**src/rtl/fp_round_stage.sv**
```systemverilog
`default_nettype none
// =============================================================================
// Module   : fp_round_stage
// Purpose  : Two-stage valid/ready IEEE-754 rounding and saturation stage that
//            turns an unrounded arithmetic result into a final encoding + fflags.
// Options  : FP_ROUND_FLAGS_ACC_EN adds flags_clr_i / flags_acc_o (sticky fflags).
// Revision : 1.0 - initial release
// =============================================================================

package fp_round_pkg;

    typedef enum logic [1:0] {
        FP32 = 2'd0,
        FP64 = 2'd1,
        FP16 = 2'd2,
        BF16 = 2'd3
    } fp_format_e;

    typedef enum logic [2:0] {
        RNE = 3'd0,
        RTZ = 3'd1,
        RDN = 3'd2,
        RUP = 3'd3,
        RMM = 3'd4
    } roundmode_e;

    function automatic int unsigned fp_width(input fp_format_e fmt);
        case (fmt)
            FP64:    return 64;
            FP16:    return 16;
            BF16:    return 16;
            default: return 32;
        endcase
    endfunction

    function automatic int unsigned exp_bits(input fp_format_e fmt);
        case (fmt)
            FP64:    return 11;
            FP16:    return 5;
            BF16:    return 8;
            default: return 8;
        endcase
    endfunction

    function automatic int unsigned man_bits(input fp_format_e fmt);
        case (fmt)
            FP64:    return 52;
            FP16:    return 10;
            BF16:    return 7;
            default: return 23;
        endcase
    endfunction

endpackage

module fp_round_stage
    import fp_round_pkg::*;
#(
    parameter fp_format_e FP_FORMAT = FP32,
    localparam int unsigned FP_WIDTH   = fp_width(FP_FORMAT),
    localparam int unsigned EXP_WIDTH  = exp_bits(FP_FORMAT),
    localparam int unsigned MANT_WIDTH = man_bits(FP_FORMAT),
    localparam int unsigned URES_WIDTH = FP_WIDTH + 6
) (
    input  logic                  clk_i,
    input  logic                  rst_ni,
    input  logic                  valid_i,
    output logic                  ready_o,
    input  logic [URES_WIDTH-1:0] urnd_result_i,
    input  logic [2:0]            rnd_i,
    output logic                  valid_o,
    input  logic                  ready_i,
    output logic [FP_WIDTH-1:0]   result_o,
`ifdef FP_ROUND_FLAGS_ACC_EN
    input  logic                  flags_clr_i,
    output logic [4:0]            flags_acc_o,
`endif
    output logic [4:0]            fflags_o
);

    // Bit layout of the flat urnd_result_i bus, MSB first.
    typedef struct packed {
        logic [FP_WIDTH-1:0] u_result;
        logic [1:0]          rs;
        logic                round_en;
        logic                invalid;
        logic [1:0]          exp_cout;
    } uround_res_t;

    localparam int unsigned EM_WIDTH = EXP_WIDTH + MANT_WIDTH;
    localparam logic [EXP_WIDTH-1:0] C_EXP_ONES = '1;
    localparam logic [EM_WIDTH-1:0]  C_INF_EM   = {C_EXP_ONES, {MANT_WIDTH{1'b0}}};
    localparam logic [EM_WIDTH-1:0]  C_MAX_EM   = {{(EXP_WIDTH-1){1'b1}}, 1'b0, {MANT_WIDTH{1'b1}}};

    logic                r_s1_v;
    uround_res_t         r_s1_res;
    roundmode_e          r_s1_rnd;
    logic                r_s2_v;
    logic [FP_WIDTH-1:0] r_result;
    logic [4:0]          r_fflags;

    logic                w_s2_ready;
    logic                w_s1_adv;
    logic                w_s1_load;
    logic                w_sign;
    logic                w_rnd_up;
    logic                w_sat_inf;
    logic                w_inc;
    logic [EM_WIDTH:0]   w_sum;
    logic                w_uf_wrap;
    logic                w_of;
    logic                w_nx;
    logic                w_uf;
    logic [FP_WIDTH-1:0] w_res;
    logic [4:0]          w_flags;

    // Handshake: ready_o sees ready_i through a single level only.
    assign w_s2_ready = ~r_s2_v | ready_i;
    assign w_s1_adv   = r_s1_v & w_s2_ready;
    assign ready_o    = ~r_s1_v | w_s2_ready;
    assign w_s1_load  = valid_i & ready_o;

    always_ff @(posedge clk_i or negedge rst_ni) begin
        if (!rst_ni) begin
            r_s1_v   <= 1'b0;
            r_s1_res <= '0;
            r_s1_rnd <= RNE;
        end else begin
            if (ready_o) begin
                r_s1_v <= valid_i;
            end
            if (w_s1_load) begin
                r_s1_res <= uround_res_t'(urnd_result_i);
                r_s1_rnd <= roundmode_e'(rnd_i);
            end
        end
    end

    always_comb begin
        w_sign    = r_s1_res.u_result[FP_WIDTH-1];
        w_rnd_up  = 1'b0;
        w_sat_inf = 1'b1;
        case (r_s1_rnd)
            RNE: begin
                w_rnd_up  = r_s1_res.rs[1] & (r_s1_res.rs[0] | r_s1_res.u_result[0]);
                w_sat_inf = 1'b1;
            end
            RTZ: begin
                w_rnd_up  = 1'b0;
                w_sat_inf = 1'b0;
            end
            RDN: begin
                w_rnd_up  = w_sign & (|r_s1_res.rs);
                w_sat_inf = w_sign;
            end
            RUP: begin
                w_rnd_up  = ~w_sign & (|r_s1_res.rs);
                w_sat_inf = ~w_sign;
            end
            RMM: begin
                w_rnd_up  = r_s1_res.rs[1];
                w_sat_inf = 1'b1;
            end
            default: begin
                w_rnd_up  = 1'b0;
                w_sat_inf = 1'b1;
            end
        endcase
    end

    // Exponent and mantissa are incremented as one field so a mantissa carry bumps the exponent.
    always_comb begin
        w_inc     = r_s1_res.round_en & w_rnd_up;
        w_sum     = {1'b0, r_s1_res.u_result[EM_WIDTH-1:0]} + {{EM_WIDTH{1'b0}}, w_inc};
        w_uf_wrap = r_s1_res.round_en & (r_s1_res.exp_cout == 2'b11);
        w_of      = r_s1_res.round_en & ~w_uf_wrap
                  & ((r_s1_res.exp_cout == 2'b01) | w_sum[EM_WIDTH]
                     | (w_sum[EM_WIDTH-1 -: EXP_WIDTH] == C_EXP_ONES));

        if (!r_s1_res.round_en) begin
            w_res = r_s1_res.u_result;
        end else if (w_uf_wrap) begin
            w_res = {w_sign, {EM_WIDTH{1'b0}}};
        end else if (w_of) begin
            w_res = {w_sign, (w_sat_inf ? C_INF_EM : C_MAX_EM)};
        end else begin
            w_res = {w_sign, w_sum[EM_WIDTH-1:0]};
        end

        w_nx    = (r_s1_res.round_en & (|r_s1_res.rs)) | w_of | w_uf_wrap;
        w_uf    = w_nx & (w_res[FP_WIDTH-2 -: EXP_WIDTH] == '0);
        w_flags = {r_s1_res.invalid, 1'b0, w_of, w_uf, w_nx};
    end

    always_ff @(posedge clk_i or negedge rst_ni) begin
        if (!rst_ni) begin
            r_s2_v   <= 1'b0;
            r_result <= '0;
            r_fflags <= '0;
        end else begin
            if (w_s2_ready) begin
                r_s2_v <= r_s1_v;
            end
            if (w_s1_adv) begin
                r_result <= w_res;
                r_fflags <= w_flags;
            end
        end
    end

    assign valid_o  = r_s2_v;
    assign result_o = r_result;
    assign fflags_o = r_fflags;

`ifdef FP_ROUND_FLAGS_ACC_EN
    logic [4:0] r_flags_acc;

    always_ff @(posedge clk_i or negedge rst_ni) begin
        if (!rst_ni) begin
            r_flags_acc <= '0;
        end else if (flags_clr_i) begin
            r_flags_acc <= '0;
        end else if (r_s2_v & ready_i) begin
            r_flags_acc <= r_flags_acc | r_fflags;
        end
    end

    assign flags_acc_o = r_flags_acc;
`endif

endmodule

`default_nettype wire
```
**config.mk**
```make
export PLATFORM = asap7
export DESIGN_NAME = fp_round_stage
export DESIGN_NICKNAME = d
export VERILOG_FILES = /design/src/rtl/fp_round_stage.sv
export SDC_FILE = /design/constraint.sdc
export NUM_CORES = 1
export LEC_CHECK = 0
export BUFFER_PORTS_ARGS = -buffer_cell BUFx2_ASAP7_75t_R
export CAP_MARGIN = 20
export CORE_MARGIN = 1.2
export CORE_UTILIZATION = 52
export CORNER = TC
export CTS_CLUSTER_SIZE = 8
export DETAILED_ROUTE_END_ITERATION = 6
export GPL_ROUTABILITY_DRIVEN = 1
export GPL_TIMING_DRIVEN = 0
export MAX_ROUTING_LAYER = M5
export PLACE_DENSITY = 0.79
export SLEW_MARGIN = 20
export SYNTH_ARGS = -nofsm -noshare
export SYNTH_HDL_FRONTEND = slang
export SYNTH_SLANG_ARGS = --single-unit
```
**constraint.sdc**
```tcl
# times in ps, capacitances in fF
create_clock -name clk_i -period 450 [get_ports clk_i]
set_input_delay 45 -clock clk_i [delete_from_list [all_inputs] [get_ports clk_i]]
set_output_delay 45 -clock clk_i [all_outputs]
set_load 0.5 [all_outputs]
```
==> metrics.md, run 1 <==
| Metric | Value |
|---|---|
| Status | finished, violations left |
| Failing checks | setup timing |
| Global route hottest layer | M2 |
| Synth top area share | 46.8% |
| Die area | 182 um^2 |
| Post-Syn Area | 64.0 um^2 |
| Most used flip-flop cell after synthesis | DFFASRHQNx1 |
| Vias | 5026 |
| Tot GR Track Use | 12.3% |
| Max Cap Viol | 0 |
| Critical Path Sink Type | flip-flop |
| VDD IR max | 0.00468 V |
| Nets | 730 |
| Mapped Cells | 438 |
| CP Data Required Time | 496 ps |
| Min cycle time layout | 451 ps |
| Largest net degree at the start of global routing | 39 |
| DRT iter0 DRCs | 118 |
| XOR/XNOR share of the synthesized area | 6.04% |
| Via density | 6.53 |
| Critical path class | flip-flop to flip-flop |
| Adder-cell share of the synthesized area | 0% |
| Routed wire per std cell | 1.83 um |
| Measured slew at the worst slew-check pin | 85.1 ps |
| ANT nets after route | 0 |
| Hold Violations, Final | 0 |
| ANT cells | 0 |
| Post-route design area | 84.7 um^2 |
| Area contributors post-synth | DFFASRHQNx1, NOR2x1, AO21x1 |
| GR Util M3 | 19.6% |
| CTS root buffer | BUFx4 |
| Worst Setup Start Kind | flip-flop |
| Worst setup margin | -0.962 ps |
| CTS H-tree lvls | 3 |
| Die width | 13.5 um |
| Layout Cells excl Fill | 770 |
| Largest family of logic cells by synthesized area | simple AND/OR/NAND/NOR gates |
| Compound-Gate Fraction of Synth Area | 19.5% |
| Setup violators final | 8 |
| Crit Path Max Fanout | 10 |
| Final Max Slew Viols | 0 |
| Pleak | 58.5 nW |
| Hold WS | 7.57 ps |
| Port bufs | 82 |
| Hpwl dp | 1030 um |
| Worst slew margin | 73.4% |
| Post-synth top area cell | DFFASRHQNx1 |
| M3 wire length | 710 um |
| Layout Skew | 4.24 ps |
| Boundary pin count | 84 |
| Core area | 119 um^2 |
| Residual DRC count | 0 |
| Pre-CTS setup slack | -25.5 ps |
| M2 usage | 21.7% |
| Simple-Gate Fraction of Synth Area | 20.9% |
| Layout area overhead | 32.4% |
| HP Class | primary input to async pin |
| Pre-Repair DR Iteration Count | 4 |
| RePlAce Congestion | 0.667 |
| # placed instances | 680 |
| Period utilisation layout | 100% |
| Number of global-route vias before repair | 4674 |
| Worst skew pair latency | 64 ps |
| Share of cells above drive strength 1 | 40.7% |
| Initial Utilization | 53.8% |
| M4 Track Usage GR | 2.08% |
| Seq/Total Area, Yosys | 46.8% |
| Mean post-synth cell area | 0.146 um^2 |
| Cts bufs inserted | 9 |
| Fmax | 2.22 GHz |
| RSZ-0062 raised after global routing | true |
| Site Rows | 40 |
| Area post-placement | 76.5 um^2 |
| Clk sinks | 79 |
| Wl on M2 | 490 um |
| Setup TNS | -3.89 ps |
| TritonCTS clock tree | built |
| Yosys reg bits | 79 |
| Post-synth top cells | DFFASRHQNx1, NOR2x1, AO21x1 |
| Ys async rst share | 100% |
| Top-count cell post-synth | DFFASRHQNx1 |
| Drt total wl | 1410 um |
| GR Overflow Total | 0 |
| PwrDens | 7170 mW/mm^2 |
| CTS Buffer Depth | 2 |
| Die height | 13.5 um |
| Reg clk slew, reported paths | 25 ps |
| Synth warn | 1 |
| Unique cell type count in the Yosys netlist | 35 |
| Global-route wire length before repair | 2230 um |
| Arrival time worst endpoint | 497 ps |
| M4 WL post-DR | 150 um |
[registers in the layout, summed over array words and instances (netlist names)]
register  flops
r_s1_rnd      3
r_s1_res     38
r_s1_v        1
valid_o       1
fflags_o      4
result_o     32
[final cells by class]
class | instances | area, um^2
clock buffers | 13 | 1.71
repair buffers | 159 | 12.7
tie cells | 80 | 3.50
multi-input cells | 284 | 30.0
well taps | 80 | 2.33
plain buffers | 24 | 2.20
fillers | 597 | 34.2
inverters | 48 | 2.10
flip-flops and latches | 79 | 29.9
clock inverters | 3 | 0.248
[per-layer routing]
layer	vias up	part of all wire [%]
M7	-	0
M6	0	0
M5	0	3.9
M4	67	11
M3	338	50
M2	2711	35
M1	1910	-
[layout by cell type, fill, tap and decap left out, types with 9 or more instances in the layout]
master	Yosys	routed
AO221x2	10	10
OR2x2	12	12
AO21x1	49	48
DFFASRHQNx1	79	79
OAI21x1	9	9
BUFx4	0	9
AND2x2	10	10
INVx1	48	48
BUFx2	19	146
OR4x1	14	14
OA21x2	21	21
TIEHIx1	1	79
XOR2x2	16	16
OR3x1	24	24
NAND2x1	12	12
NOR2x1	56	56
BUFx3	2	27
[worst paths after layout]
check                                         startpoint                       end  slack, ps  cells after the start
worst min-delay path                              rst_ni   result_o[9]$_DFFE_PN0P_          8                      3
worst min register to register  result_o[27]$_DFFE_PN0P_  result_o[27]$_DFFE_PN0P_         57                      1
worst max-delay path            r_s1_res[37]$_DFFE_PN0P_   result_o[7]$_DFFE_PN0P_         -1                     11
max in group asynchronous                         rst_ni  r_s1_res[33]$_DFFE_PN0P_        411                      3
min in group clk_i                               ready_i       valid_o$_DFFE_PN0P_          8                      3
worst max register to register  r_s1_res[37]$_DFFE_PN0P_   result_o[7]$_DFFE_PN0P_         -1                     11
[report_power, final]
group | total [mW] | internal, mW | switching (mW) | leakage (nW)
Combinational | 0.213 | 0.114 | 0.0984 | 42.3
Sequential | 0.248 | 0.223 | 0.0255 | 13.7
Clock | 0.147 | 0.0741 | 0.0726 | 2.52
[critical path: stages (launching register included)]
cell and delay (ps):
DFFASRHQNx1 70, XNOR2x2 42, OR4x1 47, AO21x1 32, BUFx6f 24, OR5x1 49, XNOR2x1 27, AND5x2 32
AOI22x1 28, AND2x4 27, BUFx6f 20, AO221x2 30
[logic make-up (layout without fill, tap and decap cells)]
| group | count (synthesis) | in the layout |
|---|---|---|
| other cells | 2 | 80 |
| xor+xnor | 24 | 24 |
| compound gates | 114 | 114 |
| simple gates | 146 | 146 |
| flops | 79 | 79 |
| buf+inv | 73 | 247 |
[timing repair]
item | CTS | global route
pin swaps | 11 | 16
gates cloned | 0 | 2
hold buffers | 44 | 1
setup endpoints to repair | 27 | 27
setup buffers | 17 | 11
gates resized for setup | 2 | 8
endpoints found under the hold margin | 59 | 1
[through the flow]
step           power, mW  util (%)
2_1_floorplan      0.390         -
3_3_place_gp       0.443      63.7
3_5_place_dp       0.448      64.3
4_1_cts            0.606      70.1
5_1_grt            0.628      71.2
6_report           0.608      71.2
(Power assumes the default switching activity.)
==> run 2, diff against run 1 <==
--- a/config.mk
+++ b/config.mk
@@ -7,7 +7,7 @@
 export LEC_CHECK = 0
 export BUFFER_PORTS_ARGS = -buffer_cell BUFx2_ASAP7_75t_R
 export CAP_MARGIN = 20
-export CORE_MARGIN = 1.2
+export CORE_MARGIN = 1.5
 export CORE_UTILIZATION = 52
 export CORNER = TC
 export CTS_CLUSTER_SIZE = 8
==> constraint.sdc (replaced) <==
# times in ps, capacitances in fF
create_clock -name clk_i -period 399 [get_ports clk_i]
set_input_delay 39.9 -clock clk_i [delete_from_list [all_inputs] [get_ports clk_i]]
set_output_delay 39.9 -clock clk_i [all_outputs]
set_load 0.5 [all_outputs]
==> run 2 against run 1 <==
  * The run still ends with setup timing unresolved
  * Routed wire length increased by 5.4%
  * Worst setup slack lost 50 ps
  * Register-to-register slack got worse by 50 ps
  * Clock skew barely moved
  * First-iteration DRC count grew 14%
  * Die area increased by 9.1%
  * Clock-buffer cell count fell by 1
  * Sequential power grew 13%
  * Non-clock buffer count is 5 higher
  * Global-route usage down 0.33 points
  * Critical path type unchanged
==> metrics.md, run 2 (synthesis results as in run 1) <==
| Metric | Value |
|---|---|
| Number of flip-flops in the largest register | 38 (unchanged) |
| Worst Setup Start Kind | flip-flop |
| Die width | 14.1 um (+4.4%) |
| CP peak stage delay | 68 ps (-3 ps) |
| Pleak | 58.8 nW (+0.49%) |
| Layout Utilization | 71.3% (+0.10 points) |
| Vias | 5129 (+2.0%) |
| Crit Path Max Fanout | 7 (-3) |
| Combinational share of power | 36.6% (+1.6 points) |
| Routed wire per std cell | 1.91 um (+4.7%) |
| Area post-placement | 76.7 um^2 (+0.30%) |
| Reg clk slew, reported paths | 25 ps (about the same) |
| Worst setup margin | -50.5 ps (-49.5 ps) |
| Most frequent cells in the layout | BUFx2, DFFASRHQNx1, TIEHIx1 |
| CTS H-tree lvls | 3 (unchanged) |
| Most common cell after layout, fill and taps aside | BUFx2 |
| Number of global-route vias before repair | 4767 (+2.0%) |
| Pre-Repair DR Iteration Count | 3 (-1) |
| CP Data Required Time | 446 ps (-50 ps) |
| Via density | 6.62 (+1.4%) |
| Share of cells above drive strength 1 | 41.3% (+0.57 points) |
| Clock share of power | 22.5% (-1.6 points) |
| Crit-path slowest cell | DFFASRHQNx1 |
| Fmax | 2.22 GHz (+0.33%) |
| Setup TNS | -1285 ps (-1282 ps) |
| Cts bufs inserted | 9 (unchanged) |
| Max Cap Viol | 0 (unchanged) |
| Arrival time worst endpoint | 497 ps (about the same) |
| Hpwl dp | 1060 um (+2.8%) |
| VDD IR max | 0.00456 V (-2.7%) |
| CTS Buffer Depth | 2 (unchanged) |
| Tot GR Track Use | 12.0% (-0.33 points) |
| Sw power | 0.229 mW (+17%) |
| Core area | 120 um^2 (+0.49%) |
| Layout Cells excl Fill | 775 (+0.65%) |
| Final Max Slew Viols | 0 (unchanged) |
| Hold Violations, Final | 0 (unchanged) |
| Failing checks | setup timing |
| M4 WL post-DR | 140 um (-6.7%) |
| Port bufs | 82 (unchanged) |
| HP Start | valid_i |
| Global-route wire length before repair | 2340 um (+5.0%) |
| Initial Utilization | 53.5% (-0.26 points) |
| HP Class | primary input to flip-flop |
| Post-route design area | 85.3 um^2 (+0.64%) |
| Critical path class | flip-flop to flip-flop |
| Fill cells | 609 (+2.0%) |
| CTS root buffer | BUFx4 |
| Min cycle time layout | 449 ps (-1.47 ps) |
| Seq pwr share | 41.0% (about the same) |
| Status | finished, violations left |
| Site Rows | 40 (unchanged) |
| Setup violators final | 34 (+26) |
| Sw Ratio | 33.5% (+1.2 points) |
| TritonCTS clock tree | built |
| Power Total | 0.684 mW (+12%) |
| ANT cells | 0 (unchanged) |
| Worst Setup SP | r_s1_res[37]$_DFFE_PN0P_ |
| Drt total wl | 1480 um (+5.4%) |
| Wl on M2 | 534 um (+9.0%) |
| R2R Path Start | r_s1_res[37]$_DFFE_PN0P_ |
| Die area | 199 um^2 (+9.1%) |
| RePlAce Congestion | 0.620 (-6.9%) |
| Measured slew at the worst slew-check pin | 108 ps (+22.7 ps) |
| Nets | 735 (+0.68%) |
| RSZ-0062 raised after global routing | true |
| Worst skew pair latency | 65 ps (about the same) |
| Die height | 14.1 um (+4.4%) |
| # placed instances | 680 (unchanged) |
| Layout Skew | 4.26 ps (+0.0211 ps) |
| Int Power | 0.455 mW (+11%) |
| Worst path cell trace | XNOR2x2 > OR4x1 > AO21x1 > BUFx6f > OR4x1 > XNOR2x2 > AND5x2 > AO21x1 > AND3x4 > BUFx6f > AO221x2 |
| Clk sinks | 79 (unchanged) |
| Period utilisation layout | 113% (+12 points) |
| Layout area overhead | 33.2% |
| Critical Path Sink Type | flip-flop |
| Worst slew margin | 66.3% (-7.1 points) |
| Hold WS | 7.22 ps (-0.353 ps) |
| DRT iter0 DRCs | 135 (+14%) |
| Largest register by flop count | r_s1_res |
| PwrDens | 8020 mW/mm^2 (+12%) |
| ANT nets after route | 0 (unchanged) |
| Pre-CTS setup slack | -70.1 ps (-44.6 ps) |
| M3 wire length | 740 um (+4.2%) |
| Residual DRC count | 0 (unchanged) |
| GR Overflow Total | 0 (unchanged) |
| Largest net degree at the start of global routing | 29 (-26%) |
| Boundary pin count | 84 (unchanged) |
-- run 2: cell type report --
| type | count | area [um^2] | share of cell area [%] |
|---|---|---|---|
| Tie cell | 80 | 3.50 | 4.10 |
| Multi-Input combinational cell | 284 | 30.4 | 35.6 |
| Tap cell | 80 | 2.33 | 2.74 |
| Clock buffer | 12 | 1.40 | 1.64 |
| Timing Repair Buffer | 164 | 13.2 | 15.5 |
| Inverter | 48 | 2.10 | 2.46 |
| Clock inverter | 4 | 0.321 | 0.376 |
| Sequential cell | 79 | 29.9 | 35.1 |
| Buffer | 24 | 2.11 | 2.48 |
-- run 2: layer usage --
layer	share of wire [%]	vias up	global-route usage [%]
M1	-	1921	-
M2	36	2785	20.5
M3	50	357	18.8
M4	9.4	66	2.14
M5	4.5	0	3.37
M6	0	0	-
M7	0	-	-
-- run 2: critical path, delay by kind of cell, from the launching register on --
| family | cells | cell delay (ps) |
|---|---|---|
| and+or+nand+nor | 4 | 166 |
| AOI/OAI and AO/OA | 3 | 78 |
| xor gates and xnor gates | 2 | 74 |
| DFF | 1 | 68 |
| buffers and inverters | 2 | 43 |
-- run 2: final timing paths --
path                                             to  slack, ps  cells after the start
max                        result_o[16]$_DFFE_PN0P_        -50                     11
min                              r_s1_v$_DFFE_PN0P_          7                      4
max reg2reg                result_o[16]$_DFFE_PN0P_        -50                     11
min reg2reg                result_o[30]$_DFFE_PN0P_         56                      1
max in group asynchronous  r_s1_res[22]$_DFFE_PN0P_        327                      5
min in group asynchronous        r_s1_v$_DFFE_PN0P_         12                      4
-- run 2: power by group through the flow --
stage,clock network [mW],registers (mW),logic (mW)
after floorplan,0,0.287,0.154
after global placement,0,0.291,0.211
after detailed placement,0,0.292,0.216
after CTS,0.154,0.280,0.250
after global routing,0.161,0.283,0.263
final,0.154,0.280,0.250
-- run 2: what timing repair did --
item,CTS,global route
endpoints found under the hold margin,68,1
hold buffers,46,1
setup buffers,30,1
pin swaps,18,5
gates cloned,2,0
gates resized for setup,14,1
endpoints found under the setup margin,34,34
==> run 3, diff against run 2 <==
==> constraint.sdc (replaced) <==
# times in ps, capacitances in fF
create_clock -name clk_i -period 399 [get_ports clk_i]
set_input_delay 0 -clock clk_i [delete_from_list [all_inputs] [get_ports clk_i]]
set_output_delay 0 -clock clk_i [all_outputs]
set_load 0.5 [all_outputs]
==> run 3 against run 2 <==
  * The run still ends with setup timing unresolved
  * Via count rose by 8.0%
  * Cell area is 7.5% higher
  * Sequential cell count unchanged
  * Clock skew down 0.23 ps
  * Register-to-register slack is essentially flat
  * Combinational power increased by 11%
  * Critical path depth unchanged
  * Sequential share of layout area down 2.5 points
  * Clock power barely moved
  * Global-route usage is 0.97 points higher
  * Hold slack lost 4.8 ps
  * Critical endpoint unchanged
  * Largest power group unchanged
==> metrics.md, run 3 (synthesis results as in run 1) <==
| Metric | Value |
|---|---|
| Measured slew at the worst slew-check pin | 126 ps (+18.2 ps) |
| Final Max Slew Viols | 0 (unchanged) |
| Largest register by flop count | r_s1_res |
| RePlAce Congestion | 0.620 (unchanged) |
| Worst Setup Start Kind | flip-flop |
| Most common cell after layout, fill and taps aside | BUFx2 |
| Fmax | 2.23 GHz (+0.22%) |
| Min cycle time layout | 449 ps (-0.979 ps) |
| PwrDens | 7750 mW/mm^2 (-3.3%) |
| Core area | 120 um^2 (unchanged) |
| Power Total | 0.711 mW (+4.0%) |
| Buf/Inv on CP | 2 (unchanged) |
| Layout area overhead | 43.2% |
| CTS Buffer Depth | 2 (unchanged) |
| Die height | 14.1 um (unchanged) |
| Critical path class | flip-flop to flip-flop |
| Pleak | 64.9 nW (+10%) |
| Setup TNS | -1231 ps (+54.0 ps) |
| Largest net degree at the start of global routing | 29 (unchanged) |
| Share of cells above drive strength 1 | 47.9% (+6.6 points) |
| Crit Path Max Fanout | 7 (unchanged) |
| Reg2reg setup slack | -50 ps (about the same) |
| Arrival time worst endpoint | 496 ps (about the same) |
| Post-route design area | 91.7 um^2 (+7.5%) |
| Hpwl dp | 1060 um (unchanged) |
| Tot GR Track Use | 12.9% (+0.97 points) |
| Residual DRC count | 0 (unchanged) |
| Nets | 823 (+12%) |
| CP peak stage delay | 66 ps (about the same) |
| Period utilisation layout | 112% (-0.25 points) |
| Failing checks | setup timing |
| Clk sinks | 79 (unchanged) |
| Register-to-Register Path Depth | 11 (unchanged) |
| ANT cells | 0 (unchanged) |
| DRT iter0 DRCs | 155 (+15%) |
| Number of flip-flops in the largest register | 38 (unchanged) |
| RSZ-0062 raised after global routing | true |
| Site Rows | 40 (unchanged) |
| Fill cells | 558 (-8.4%) |
| Port bufs | 82 (unchanged) |
| Setup violators final | 33 (-2.9%) |
| Number of global-route vias before repair | 5275 (+11%) |
| Boundary pin count | 84 (unchanged) |
| RR Endpoint | result_o[16]$_DFFE_PN0P_ |
| R2R Path Start | r_s1_res[37]$_DFFE_PN0P_ |
| CP top delay family | simple AND/OR/NAND/NOR gates |
| Hold Violations, Final | 0 (unchanged) |
| Layout Skew | 4.03 ps (-0.232 ps) |
| Die width | 14.1 um (unchanged) |
| HP Class | primary input to flip-flop |
| Pre-CTS setup slack | -70.1 ps (unchanged) |
| Via density | 6.42 (-3.0%) |
| CP Data Required Time | 446 ps (about the same) |
| Worst setup margin | -49.5 ps (+0.979 ps) |
| Die area | 199 um^2 (unchanged) |
| CTS root buffer | BUFx4 |
| Layout Utilization | 76.7% (+5.4 points) |
| Worst path cell trace | XNOR2x2 > OR4x1 > AO21x1 > BUFx6f > OR4x1 > XNOR2x2 > AND5x2 > AO21x1 > AND3x4 > BUFx6f > AO221x2 |
| HP Start | urnd_result_i[32] |
| TritonCTS clock tree | built |
| Worst hold stages | 5 (+1) |
| Global-route wire length before repair | 2550 um (+8.9%) |
| Most frequent cells in the layout | BUFx2, DFFASRHQNx1, TIEHIx1 |
| Initial Utilization | 53.5% (unchanged) |
| VDD IR max | 0.00495 V (+8.7%) |
| Crit-path slowest cell | DFFASRHQNx1 |
| GR Overflow Total | 0 (unchanged) |
| ANT nets after route | 0 (unchanged) |
| Routed wire per std cell | 1.84 um (-3.5%) |
| Worst Hold Path EP | r_s1_res[32]$_DFFE_PN0P_ |
| Reg clk slew, reported paths | 25 ps (about the same) |
| Worst skew pair latency | 65 ps (about the same) |
| Worst slew margin | 60.6% (-5.7 points) |
| Vias | 5538 (+8.0%) |
| Area post-placement | 76.7 um^2 (unchanged) |
| Status | finished, violations left |
| Pre-Repair DR Iteration Count | 4 (+1) |
| Drt total wl | 1590 um (+7.4%) |
| CTS H-tree lvls | 3 (unchanged) |
| Critical Path Sink Type | flip-flop |
| Cts bufs inserted | 9 (unchanged) |
| Max Cap Viol | 0 (unchanged) |
-- run 3: metrics by stage --
step           std cells  hold WS, ps
3_5_place_dp         680         11.9
6_report             863         2.40
5_1_grt              863        0.183
2_1_floorplan        516        -21.2
3_3_place_gp         678         16.9
4_1_cts              863         1.26
-- run 3: power breakdown --
part           leakage (nW)  total (mW)  switching [mW]  internal (mW)
logic                  49.1       0.277           0.123          0.154
registers              13.7       0.280          0.0287          0.251
clock network          2.11       0.153          0.0849         0.0685
total                  64.9       0.711           0.237          0.474
-- run 3: per-layer routing --
metal	routed length, um	track usage [%]
M2	558	21.5
M3	819	21.3
M4	147	2.14
M5	67	3.40
M6	0	-
M7	0	-
-- run 3: worst max path at each step --
| stage | slack [ps] | endpoint | from | cells past startpoint |
|---|---|---|---|---|
| floorplan | -43 | result_o[10]$_DFFE_PN0P_ | r_s1_res[3]$_DFFE_PN0P_ | 12 |
| global placement | -65 | result_o[10]$_DFFE_PN0P_ | r_s1_res[3]$_DFFE_PN0P_ | 12 |
| detailed placement | -70 | result_o[14]$_DFFE_PN0P_ | r_s1_res[20]$_DFFE_PN0P_ | 10 |
| CTS | -48 | result_o[19]$_DFFE_PN0P_ | r_s1_res[3]$_DFFE_PN0P_ | 12 |
| global route | -57 | result_o[16]$_DFFE_PN0P_ | r_s1_res[37]$_DFFE_PN0P_ | 11 |
| finish | -50 | result_o[16]$_DFFE_PN0P_ | r_s1_res[37]$_DFFE_PN0P_ | 11 |
-- run 3: area by class of cell --
| class | instances | area, um^2 | share of cell area [%] |
|---|---|---|---|
| clock inverters | 4 | 0.321 | 0.350 |
| inverters | 48 | 2.10 | 2.29 |
| clock buffers | 12 | 1.40 | 1.53 |
| well taps | 80 | 2.33 | 2.54 |
| flip-flops and latches | 79 | 29.9 | 32.7 |
| repair buffers | 252 | 19.6 | 21.4 |
| multi-input cells | 284 | 30.4 | 33.1 |
| plain buffers | 24 | 2.11 | 2.31 |
| tie cells | 80 | 3.50 | 3.82 |
-- run 3: what timing repair did --
item	CTS	global route
gates cloned	2	0
resized for setup	14	1
endpoints found under the hold margin	94	0
hold buffers	135	0
pin swaps	18	6
setup endpoints to repair	34	34
setup buffers	30	1
-- run 3: worst reg2reg max path, stage delays in order, from the launching register on --
cell and delay (ps):
DFFASRHQNx1 66, XNOR2x2 41, OR4x1 49, AO21x1 31
BUFx6f 22, OR4x1 38, XNOR2x2 33, AND5x2 43
AO21x1 27, AND3x4 37, BUFx6f 23, AO221x2 22
